[src/rtl/seg7_pkg.sv]
// Shared 7-segment constants and the pattern-to-BCD decoder.
// Segments are active low, abcdefg order (bit6=a ... bit0=g).
package seg7_pkg;

  localparam logic [6:0] SEG_0     = 7'b0000001;
  localparam logic [6:0] SEG_1     = 7'b1001111;
  localparam logic [6:0] SEG_2     = 7'b0010010;
  localparam logic [6:0] SEG_3     = 7'b0000110;
  localparam logic [6:0] SEG_4     = 7'b1001100;
  localparam logic [6:0] SEG_5     = 7'b0100100;
  localparam logic [6:0] SEG_6     = 7'b0100000;
  localparam logic [6:0] SEG_7     = 7'b0001111;
  localparam logic [6:0] SEG_8     = 7'b0000000;
  localparam logic [6:0] SEG_9     = 7'b0000100;
  localparam logic [6:0] SEG_BLANK = 7'b1111111;

  localparam logic [3:0] BCD_BLANK = 4'hF;

  typedef enum logic {
    ST_COLLECT,
    ST_PUBLISH
  } scan_state_e;

  typedef struct packed {
    logic       legal;
    logic       blank;
    logic [3:0] bcd;
  } seg7_dec_t;

  // Blank is a legal pattern; anything unknown is illegal with bcd=F.
  function automatic seg7_dec_t seg7_decode(input logic [6:0] s);
    seg7_dec_t d;
    d.legal = 1'b1;
    d.blank = 1'b0;
    d.bcd   = BCD_BLANK;
    case (s)
      SEG_0:     d.bcd = 4'd0;
      SEG_1:     d.bcd = 4'd1;
      SEG_2:     d.bcd = 4'd2;
      SEG_3:     d.bcd = 4'd3;
      SEG_4:     d.bcd = 4'd4;
      SEG_5:     d.bcd = 4'd5;
      SEG_6:     d.bcd = 4'd6;
      SEG_7:     d.bcd = 4'd7;
      SEG_8:     d.bcd = 4'd8;
      SEG_9:     d.bcd = 4'd9;
      SEG_BLANK: d.blank = 1'b1;
      default:   d.legal = 1'b0;
    endcase
    return d;
  endfunction

endpackage

[src/rtl/seg_stability_filter.sv]
// Registers the bus once and fires one accept pulse per dwell
// once the sample has stayed unchanged long enough.
module seg_stability_filter #(
  parameter int WIDTH         = 11,
  parameter int STABLE_CYCLES = 4
) (
  input  logic             clk,
  input  logic             rst,
  input  logic [WIDTH-1:0] i_d,
  output logic [WIDTH-1:0] o_q,
  output logic             o_accept
);

  localparam int CW = $clog2(STABLE_CYCLES + 1);
  localparam logic [CW-1:0] CMAX  = CW'(STABLE_CYCLES);
  localparam logic [CW-1:0] CLAST = CW'(STABLE_CYCLES - 1);

  logic [WIDTH-1:0] r_q;
  logic [WIDTH-1:0] r_prev;
  logic [CW-1:0]    r_cnt;
  logic             w_diff;
  logic [CW-1:0]    w_cnt_nxt;

  assign w_diff = (r_q != r_prev);

  // Count unchanged cycles, restart on any change, saturate.
  always_comb begin
    w_cnt_nxt = '0;
    if (!w_diff) begin
      w_cnt_nxt = (r_cnt == CMAX) ? CMAX : r_cnt + 1'b1;
    end
  end

  // Accept only on the transition into the last count.
  assign o_accept = (w_cnt_nxt == CLAST) &&
                    (w_diff || (r_cnt != CLAST));
  assign o_q = r_q;

  // Input sample, previous sample and dwell counter.
  always_ff @(posedge clk or posedge rst) begin
    if (rst) begin
      r_q    <= '1;
      r_prev <= '1;
      r_cnt  <= '0;
    end else begin
      r_q    <= i_d;
      r_prev <= r_q;
      r_cnt  <= w_cnt_nxt;
    end
  end

endmodule

[src/rtl/seg_scan_decoder.sv]
// Snoops a multiplexed active-low 7-segment bus and republishes
// each complete scan frame as BCD with a valid or error pulse.
module seg_scan_decoder
  import seg7_pkg::*;
#(
  parameter int DIGITS        = 4,
  parameter int STABLE_CYCLES = 4
) (
  input  logic                  clk,
  input  logic                  rst,
  input  logic [6:0]            seg,
  input  logic [DIGITS-1:0]     an,
  output logic [4*DIGITS-1:0]   bcd_out,
  output logic [DIGITS-1:0]     blank_mask,
  output logic                  frame_valid,
  output logic                  frame_error
);

  logic [DIGITS+6:0]    w_sample;
  logic                 w_accept;
  logic [DIGITS-1:0]    w_an_sel;
  logic [6:0]           w_seg_q;
  logic                 w_none;
  logic                 w_onehot;
  logic                 w_multi;
  logic                 w_acc_dig;
  seg7_dec_t            w_dec;
  logic                 w_pub_go;
  logic [DIGITS-1:0]    w_seen_nxt;
  logic                 w_err_nxt;

  scan_state_e          r_state;
  scan_state_e          w_state_nxt;
  logic [DIGITS-1:0]    r_seen;
  logic                 r_err;
  logic [4*DIGITS-1:0]  r_shadow;
  logic [DIGITS-1:0]    r_shadow_blank;
  logic [4*DIGITS-1:0]  r_bcd;
  logic [DIGITS-1:0]    r_blank;
  logic                 r_fv;
  logic                 r_fe;

  seg_stability_filter #(
    .WIDTH        (DIGITS + 7),
    .STABLE_CYCLES(STABLE_CYCLES)
  ) u_filt (
    .clk     (clk),
    .rst     (rst),
    .i_d     ({an, seg}),
    .o_q     (w_sample),
    .o_accept(w_accept)
  );

  assign w_an_sel  = ~w_sample[DIGITS+6:7];
  assign w_seg_q   = w_sample[6:0];
  assign w_dec     = seg7_decode(w_seg_q);
  assign w_none    = (w_an_sel == '0);
  assign w_onehot  = !w_none &&
                     ((w_an_sel & (w_an_sel - 1'b1)) == '0);
  assign w_multi   = !w_none && !w_onehot;
  assign w_acc_dig = w_accept && w_onehot;
  assign w_pub_go  = (r_state == ST_COLLECT) && (&r_seen);

  // Next-state: publish for one cycle once every digit is seen.
  always_comb begin
    w_state_nxt = r_state;
    case (r_state)
      ST_COLLECT: if (w_pub_go) w_state_nxt = ST_PUBLISH;
      ST_PUBLISH: w_state_nxt = ST_COLLECT;
      default:    w_state_nxt = ST_COLLECT;
    endcase
  end

  // State register.
  always_ff @(posedge clk or posedge rst) begin
    if (rst) r_state <= ST_COLLECT;
    else     r_state <= w_state_nxt;
  end

  // Frame bookkeeping; an accept during publish joins the new frame.
  always_comb begin
    w_seen_nxt = (r_state == ST_PUBLISH) ? '0 : r_seen;
    w_err_nxt  = (r_state == ST_PUBLISH) ? 1'b0 : r_err;
    if (w_acc_dig) begin
      w_seen_nxt = w_seen_nxt | w_an_sel;
      if (!w_dec.legal) w_err_nxt = 1'b1;
    end
    if (w_accept && w_multi) w_err_nxt = 1'b1;
  end

  // Seen/error flags and per-digit shadow capture.
  always_ff @(posedge clk or posedge rst) begin
    if (rst) begin
      r_seen         <= '0;
      r_err          <= 1'b0;
      r_shadow       <= '1;
      r_shadow_blank <= '1;
    end else begin
      r_seen <= w_seen_nxt;
      r_err  <= w_err_nxt;
      for (int i = 0; i < DIGITS; i++) begin
        if (w_acc_dig && w_an_sel[i]) begin
          r_shadow[4*i +: 4] <= w_dec.bcd;
          r_shadow_blank[i]  <= w_dec.blank | ~w_dec.legal;
        end
      end
    end
  end

  // Registered outputs, pulses coincide with the publish cycle.
  always_ff @(posedge clk or posedge rst) begin
    if (rst) begin
      r_bcd   <= '0;
      r_blank <= '1;
      r_fv    <= 1'b0;
      r_fe    <= 1'b0;
    end else begin
      r_fv <= w_pub_go && !r_err;
      r_fe <= w_pub_go && r_err;
      if (w_pub_go && !r_err) begin
        r_bcd   <= r_shadow;
        r_blank <= r_shadow_blank;
      end
    end
  end

  assign bcd_out     = r_bcd;
  assign blank_mask  = r_blank;
  assign frame_valid = r_fv;
  assign frame_error = r_fe;

endmodule
[config.mk]
export PLATFORM = asap7
export DESIGN_NAME = seg_scan_decoder
export DESIGN_NICKNAME = d
export VERILOG_FILES = /design/src/rtl/seg7_pkg.sv /design/src/rtl/seg_stability_filter.sv /design/src/rtl/seg_scan_decoder.sv
export SDC_FILE = /design/constraint.sdc
export NUM_CORES = 1
export LEC_CHECK = 0
export BUFFER_PORTS_ARGS = -buffer_cell BUFx2_ASAP7_75t_R
export CORE_UTILIZATION = 33
export CORNER = WC
export CTS_CLUSTER_DIAMETER = 8
export CTS_CLUSTER_SIZE = 10
export DETAILED_ROUTE_END_ITERATION = 8
export GPL_TIMING_DRIVEN = 1
export SYNTH_ARGS = -nofsm -noshare
export SYNTH_HDL_FRONTEND = slang
export SYNTH_SLANG_ARGS = --single-unit
[constraint.sdc]
# times in ps, capacitances in fF
create_clock -name clk -period 1070 [get_ports clk]
set_input_delay 214 -clock clk [delete_from_list [all_inputs] [get_ports clk]]
set_output_delay 214 -clock clk [all_outputs]
set_load 2 [all_outputs]
==> results.txt, run 1 <==
TritonCTS Buffers = 9
Comb power frac = 8.3%
Die Area = 214.4 sq um
Seq/Total Area, Yosys = 52.47%
Area grow syn2layout = 14.46%
Worst Tran Pin Value = 221.3 ps
Synth cell types = 35
Die height = 14.64 um
CP max-delay cell = DFFASRHQNx1
Clk buf depth = 2
Min Tclk post-route = 558.8 ps
DR pass1 iterations = 3
DP Cell Count = 499
Pwr dens = 1534 nW/um^2
Core ar. = 156.3 sq um
Clk pwr share = 46.8%
Routed vias/inst = 5.695
Detail Placement HPWL = 588.9 um
Num ports = 35
TritonCTS clock tree = built
NumNets Final = 431
Fraction of registers with async set/reset = 100.0%
Worst clock skew = 7.142 ps
Top-count cell post-synth = DFFASRHQNx1
CP delay by family, top = simple AND/OR/NAND/NOR gates
Post-route insts no fill = 515
Syn avg cell area = 0.1653 sq um
Setup violators final = 0
Leakage power = 0.6000 uW
Largest net degree at the start of global routing = 49
Initial Util = 33.75%
CTS clk-pin slew, worst paths = 37 ps
Fin. Hold Viols = 0
WL/cell = 1.575 um
Crit end category = flip-flop
Routability congestion estimate = 0.5285
Synth warnings = 1
Postcts setup bufs = 0
Buffers & Inverters on Critical Path = 0
Post-synth top cells = DFFASRHQNx1, INVx1, OA21x2
Post-synth top area cell = DFFASRHQNx1
PortBufs = 34
Crit path arrival time = 623 ps
Fillers = 779
Via count = 2933
Switching share of power = 30.42%
Vias in the first global route = 2755
Synthesis-stage register bit count = 73
Internal Power = 63.82 uW
DR WL M3 = 386 um
Clk sink count = 73
Mapped Area = 52.74 sq um
Top-area cell type share of the netlist area = 52.47%
Total GRT Usage = 5.024%
Layout cell share with drive strength beyond 1 = 30.50%
Worst setup path class = reg2reg
# DRC = 0
Die extent in x = 14.64 um
Root Driver = BUFx4
TNS Setup = 0 ps
Final Slew Violations = 0
Ys flop type = DFFASRHQNx1
Max Fclk = 1.790 GHz
Most area-consuming cells after synthesis = DFFASRHQNx1, OA21x2, AO31x2
Psw = 28.17 uW
Inserted Diodes = 0
Syn Inst Count = 319
Reg power frac = 44.9%
Worst EP required = 1134 ps
Slew HR = 30.86%
Final wirelength = 811 um
Tcrit/Tclk final = 52.23%
Max-Cap Viols = 0
Detail Route Antenna Nets = 0
DRT iter0 DRCs = 53
Startpoint types = flip-flop
Highest cell delay on the worst timing path = 173 ps
First-pass GRT wire length = 1339 um
Crit-path cells = XNOR2x2 > AND3x1 > AND3x2 > NAND3x1 > OA21x2
Worst Hold Class = reg2reg
Skew-Pair Late Insertion Delay = 94 ps
Post-CTS Resized = 0
WL M4 = 69 um
Number of hold buffers added after CTS = 0
Worst Path Max Fanout = 28
Status = finished, final reports clean
RSZ-0062 raised after global routing = false
Peak VDD IR = 0.4886 mV
Wl on M2 = 330 um
Row cnt = 46
H-tree depth = 3
GR Overflow Total = 0
worst register-to-register path: cells and delay by family (launching register included):
kind | cells | stage delay (ps)
AO/OA/AOI/OAI | 1 | 55
AND/OR/NAND/NOR | 3 | 216
XOR/XNOR | 1 | 88
flip-flops | 1 | 173
metal layers:
layer | vias to the layer above | share of wire [%] | track usage [%]
M7 | - | 0 | 0
M1 | 1147 | - | -
M3 | 97 | 48 | 9.328
M4 | 23 | 8.5 | 2.810
M6 | 0 | 0 | 0
M5 | 0 | 3.0 | 1.610
M2 | 1666 | 41 | 11.07
layout make-up:
cell class	count	area, sq um	area share [%]
clock buffer	13	1.545	2.560
sequential	73	27.67	45.85
clock inverter	3	0.2624	0.4348
inverter	58	2.610	4.324
tie	73	3.193	5.290
multi-input combinational	167	19.77	32.75
timing repair buffer	36	2.624	4.348
tap	92	2.683	4.444
registers in the layout (all words and copies together) (netlist names):
name            flops
u_filt.r_cnt        3
frame_error         1
r_state             1
r_err               1
u_filt.o_q         11
r_seen              4
r_shadow_blank      4
blank_mask          4
r_shadow           16
frame_valid         1
u_filt.r_prev      11
bcd_out            16
placed cells by master (no fill, tap or decap), types with 5 or more instances in the layout:
cell type     n
INVx1        55
OR3x1        10
AO31x2       15
OAI21x1       8
AND3x1        8
BUFx2        37
XNOR2x1       6
OA21x2       40
NAND2x1      25
AND2x2        5
BUFx4         9
DFFASRHQNx1  73
TIEHIx1      73
XNOR2x2       5
AO21x1       13
power groups by stage:
stage | registers (uW) | logic (uW) | clock network [uW]
after CTS | 41.6 | 7.68 | 44.2
after floorplan | 41.5 | 8.53 | 0
after global routing | 41.7 | 8.27 | 46.2
after global placement | 42.7 | 7.63 | 0
final | 41.6 | 7.68 | 43.3
after detailed placement | 42.7 | 7.68 | 0
logic make-up (layout without fill, tap and decap cells):
family,Yosys count,in the layout,synth area share [%]
simple gates,72,72,13.60
flops,73,73,52.47
xor+xnor,12,12,3.815
buf+inv,78,110,9.953
compound gates,83,83,20.07
other cells,1,73,0.08294
worst paths after layout:
check | start | end | slack, ps | depth (start not counted)
max in group asynchronous | rst | blank_mask[0] | 649 | 3
max | u_filt.o_q[10] | r_shadow[11] | 511 | 5
min reg2reg | r_seen[0] | r_seen[0] | 84 | 1
min in group asynchronous | rst | u_filt.r_cnt[1] | 167 | 2
min | r_seen[0] | r_seen[0] | 84 | 1
max reg2reg | u_filt.o_q[10] | r_shadow[11] | 511 | 5
metrics by stage:
stage | setup slack, ps | hold WS [ps] | util (%) | instance area, sq um | total power, uW
5_1_grt | 488.4 | 86.80 | 38.63 | 60.36 | 96.12
6_report | 511.2 | 84.15 | 38.63 | 60.36 | 92.59
3_5_place_dp | 511.0 | 84.87 | 37.47 | 58.55 | 50.42
2_1_floorplan | 285.3 | 79.71 | - | 55.89 | 49.98
3_3_place_gp | 522.3 | 84.31 | 37.47 | 58.55 | 50.32
4_1_cts | 507.9 | 84.32 | 38.63 | 60.36 | 93.44
(Power assumes the default switching activity.)
==> run 2: changes to the inputs <==
Settings changed: ABC_AREA set to 1.
Clock period 1070 ps to 535 ps, I/O delays scaled along.
==> run 2 against run 1 <==
  * Synthesized cell count increased by 6.6%
  * Via count is 2.7% higher
  * Global-route usage grew 0.057 points
  * Register-to-register slack worse by 480 ps
  * Non-clock buffer count increased by 14
  * Sequential cell count did not move
  * Critical path type unchanged
  * Largest power group unchanged
  * Hold slack got worse by 74 ps
==> results.txt, run 2 <==
Worst Hold Class = in2reg
DR WL M3 = 426 um
DP Cell Count = 537
Detail Route Antenna Nets = 0
Ys flop type = DFFASRHQNx1
Layout cell share with drive strength beyond 1 = 24.95%
Most area-consuming cells after synthesis = DFFASRHQNx1, NAND3x1, NOR2x1
Postcts setup bufs = 0
Detail Placement HPWL = 609.5 um
Synthesis-stage register bit count = 73
Post-route insts no fill = 559
Synth cell types = 33
Hold Path Stages = 1
Crit path arrival time = 567 ps
GR Overflow Total = 0
Final wirelength = 836 um
TritonCTS Buffers = 9
Worst Path Max Fanout = 25
Leakage power = 0.6293 uW
Row cnt = 47
DRT iter0 DRCs = 89
DR pass1 iterations = 2
Synth warnings = 1
Largest net degree at the start of global routing = 42
Syn Inst Count = 340
Area fraction in compound gates after synthesis = 10.63%
Die extent in x = 14.83 um
PortBufs = 34
Num ports = 35
Tcrit/Tclk final = 93.75%
Mapped Area = 54.33 sq um
Top-area cell type share of the netlist area = 50.94%
Pwr dens = 2921 nW/um^2
TritonCTS clock tree = built
Core ar. = 162.4 sq um
Syn avg cell area = 0.1598 sq um
Die Area = 219.9 sq um
Post-synth top area cell = DFFASRHQNx1
RSZ-0062 raised after global routing = false
Total GRT Usage = 5.081%
Status = finished, final reports clean
Fraction of registers with async set/reset = 100.0%
Largest family of logic cells by synthesized area = simple AND/OR/NAND/NOR gates
Worst EP required = 600 ps
H-tree depth = 3
WL/cell = 1.496 um
Post-synth top cells = DFFASRHQNx1, INVx1, NOR2x1
Post-CTS Resized = 0
Clk sink count = 73
Crit end category = flip-flop
Die height = 14.83 um
First-pass GRT wire length = 1434 um
CTS clk-pin slew, worst paths = 34 ps
Top-count cell post-synth = DFFASRHQNx1
Peak VDD IR = 1.226 mV
Seq/Total Area, Yosys = 50.94%
Initial Util = 33.45%
Min Tclk post-route = 501.5 ps
Wl on M2 = 335 um
Inserted Diodes = 0
Via count = 3011
Slew HR = 44.61%
Area grow syn2layout = 18.73%
Commonest cells after routing, fill and taps aside = DFFASRHQNx1, TIEHIx1, INVx1
Worst Tran Pin Value = 177.3 ps
Xor and xnor area share after synthesis = 3.892%
TNS Setup = 0 ps
Adder-cell share of the synthesized area = 0%
Setup WS post-layout = 33.46 ps
Clk buf depth = 2
Setup WS pre-CTS = 32.51 ps
Fin. Hold Viols = 0
Vias in the first global route = 2910
Max Fclk = 1.994 GHz
WL M4 = 58 um
Max-Cap Viols = 0
Worst clock skew = 6.429 ps
NumNets Final = 473
Simple-Gate Fraction of Synth Area = 25.90%
Worst r2r path cells = 10
Routability congestion estimate = 0.5211
Setup violators final = 0
Final Slew Violations = 0
Skew-Pair Late Insertion Delay = 94 ps
Startpoint types = flip-flop
Worst setup path class = reg2reg
Routed vias/inst = 5.386
Root Driver = BUFx4
# DRC = 0
==> run 2: changes by cell type in the layout (fill, tap and decap cells not counted), sizes merged, moves of 8 or more <==
cell | previous run | this run
AO21 | 13 | 23
NAND2 | 25 | 35
OA21 | 40 | 0
XOR2 | 1 | 10
XNOR2 | 11 | 3
OAI21 | 8 | 23
AO31 | 15 | 0
NOR2 | 4 | 38
BUF | 49 | 61
NAND3 | 5 | 25
INV | 61 | 73
==> run 2: worst paths after layout <==
check	startpoint	to	slack, ps
max	u_filt.o_q[0]	r_shadow_blank[0]	33
min in group asynchronous	rst	bcd_out[8]	49
min reg2reg	r_seen[0]	r_seen[0]	82
max reg2reg	u_filt.o_q[0]	r_shadow_blank[0]	33
min	seg[4]	u_filt.o_q[4]	11
max in group asynchronous	rst	r_shadow[1]	331
==> run 2: power by group <==
part | internal (uW) | total, uW | switching, uW | leakage, uW
logic | 6.51 | 20.8 | 13.8 | 0.453
registers | 79.0 | 81.5 | 2.39 | 0.146
clock network | 38.7 | 86.1 | 47.4 | 0.0298
total | 124 | 188 | 63.6 | 0.629
==> run 2: area by class of cell <==
class / instances / area (sq um)
repair buffers: 50 / 3.980
inverters: 68 / 3.208
clock inverters: 5 / 0.4520
clock buffers: 11 / 1.298
multi-input cells: 185 / 21.96
tie cells: 73 / 3.193
well taps: 94 / 2.741
flip-flops and latches: 73 / 27.67
fillers: 800 / 97.90
==> run 2: logic make-up (layout without fill, tap and decap cells) <==
family                    count (synthesis)  after routing
and+or+nand+nor                         118            118
AOI/OAI and AO/OA                        54             54
xor gates and xnor gates                 13             13
other                                     1             73
buffers and inverters                    81            134
DFF                                      73             73
==> run 2: stage by stage <==
step	utilization [%]	cell area, sq um	hold WS (ps)	total power, uW
final	39.72	64.50	10.62	188.4
after CTS	39.45	64.06	4.365	190.6
after global placement	38.37	62.31	81.58	104.0
after floorplan	-	57.49	78.19	101.1
after detailed placement	38.37	62.31	82.58	104.2
after global routing	39.72	64.50	0.1158	196.0
==> run 2: routing by layer <==
metal	global-route usage, %	share of wire (%)
M7	0	0
M6	0	0
M5	1.321	1.9
M4	2.609	6.9
M3	9.900	51
M2	11.07	40
==> run 2: timing repair <==
item,CTS,global route
endpoints found under the setup margin,0,0
endpoints found under the hold margin,0,6
hold buffers,0,6
==> run 2: worst max-delay path, cell delays in order (launching register included) <==
cell and delay, ps:
DFFASRHQNx1 135, XOR2x1 53, NOR2x1 25, NAND2x1 33, NOR3x2 37, NAND3x2 33
NOR2x2 27, NAND2x2 18, BUFx6f 50, OAI21x1 31, NAND2x2 22
==> run 3: changes to the inputs <==
Settings changed: CORE_UTILIZATION 33 to 30.
==> run 3 against run 2 <==
  * Cell count is 0.89% higher
  * Largest cell class unchanged
  * Combinational power about the same
  * Critical endpoint is now r_shadow[15]
  * Utilization shrank 2.9 points
==> results.txt, run 3 (synthesized netlist as in run 2, its figures left out) <==
Worst setup path class = reg2reg
Via count = 3027
Clk pwr share = 48.5%
Peak VDD IR = 1.006 mV
Commonest cells after routing, fill and taps aside = DFFASRHQNx1, TIEHIx1, INVx1
Pwr dens = 3049 nW/um^2
DP Cell Count = 548
Hold_sp = an[1]
TritonCTS Buffers = 9
Max-Cap Viols = 0
Internal Power = 140.1 uW
WL/cell = 1.479 um
Area grow syn2layout = 19.94%
Row cnt = 49
Die height = 15.46 um
Core ar. = 177.2 sq um
# DRC = 0
GR Overflow Total = 0
Min Tclk post-route = 502.3 ps
R2r startpoint = u_filt.o_q[2]
TNS Setup = 0 ps
DRT iter0 DRCs = 52
PortBufs = 34
Final Slew Violations = 0
Worst Path Max Fanout = 6
Worst EP required = 597 ps
Inserted Diodes = 0
NumNets Final = 474
Initial Util = 30.66%
Clk buf depth = 2
Total GRT Usage = 4.596%
Worst Hold Class = in2reg
Routed vias/inst = 5.367
Vias in the first global route = 2920
DR pass1 iterations = 3
Fin. Hold Viols = 0
Status = finished, final reports clean
Reg power frac = 40.9%
Leakage power = 0.6469 uW
Crit path arrival time = 564 ps
Routability congestion estimate = 0.5279
CTS clk-pin slew, worst paths = 34 ps
Postcts setup bufs = 0
Slew HR = 46.10%
Detail Placement HPWL = 636.6 um
Setup slack, reg-to-reg = 33 ps
H-tree depth = 3
RSZ-0062 raised after global routing = false
Die extent in x = 15.46 um
First-pass GRT wire length = 1426 um
Comb power frac = 10.6%
Worst clock skew = 6.717 ps
Number of hold buffers added after CTS = 0
Switching share of power = 29.13%
Crit end category = flip-flop
Clk sink count = 73
Tcrit/Tclk final = 93.89%
Final wirelength = 834 um
Num ports = 35
Setup violators final = 0
Worst Tran Pin Value = 172.5 ps
Die Area = 238.9 sq um
Post-route insts no fill = 564
Psw = 57.87 uW
Skew-Pair Late Insertion Delay = 92 ps
Largest net degree at the start of global routing = 40
Detail Route Antenna Nets = 0
Post-CTS Resized = 0
Worst setup startpoint = u_filt.o_q[2]
Layout cell share with drive strength beyond 1 = 25.11%
Max Fclk = 1.991 GHz
TritonCTS clock tree = built
Root Driver = BUFx4
Startpoint types = flip-flop
-- run 3: through the flow --
step | instance area [sq um] | utilization [%] | worst slack [ps] | power, uW | hold WS (ps)
floorplan | 57.49 | - | 56.25 | 101.1 | 78.19
global placement | 63.13 | 35.63 | 38.13 | 104.4 | 81.34
detailed placement | 63.13 | 35.63 | 31.89 | 104.6 | 81.40
CTS | 65.16 | 36.78 | 25.89 | 200.9 | 7.811
global route | 65.16 | 36.78 | 7.758 | 206.6 | 1.410
finish | 65.16 | 36.78 | 32.67 | 198.7 | 11.43
-- run 3: final timing paths --
path / to / cells after the start
max: r_shadow[15] / 10
min: u_filt.o_q[8] / 1
max reg2reg: r_shadow[15] / 10
min reg2reg: r_seen[3] / 1
max in group asynchronous: u_filt.o_q[7] / 3
min in group asynchronous: r_seen[2] / 2
-- run 3: worst max-delay path, stage by stage, from the launching register on --
cell	delay (ps)
DFFASRHQNx1	128
XOR2x2	66
NOR2x1	18
NAND2x1	32
NOR3x2	35
NAND3x2	33
NOR2x2	27
NAND2x2	36
BUFx3	49
OAI21x1	24
NAND2x2	22
-- run 3: power groups by stage --
stage / Sequential [uW] / Clock, uW / Combinational [uW]
final: 81.2 / 96.4 / 21.1
after global routing: 81.3 / 103 / 22.5
after CTS: 81.2 / 98.5 / 21.2
after detailed placement: 83.5 / 0 / 21.1
after global placement: 83.4 / 0 / 21.0
after floorplan: 83.1 / 0 / 18.0
-- run 3: layer usage --
layer / wire, um / GRT usage (%)
M4: 45 / 1.630
M6: 0 / 0
M7: 0 / 0
M5: 25 / 1.644
M3: 410 / 8.772
M2: 353 / 10.55
-- run 3: cell type report --
cell class,instances,area (sq um)
Clock buffer,16,2.027
Fill cell,845,112.0
Inverter,68,3.208
Multi-Input combinational cell,185,21.96
Sequential cell,73,27.67
Tap cell,98,2.858
Tie cell,73,3.193
Timing Repair Buffer,51,4.243
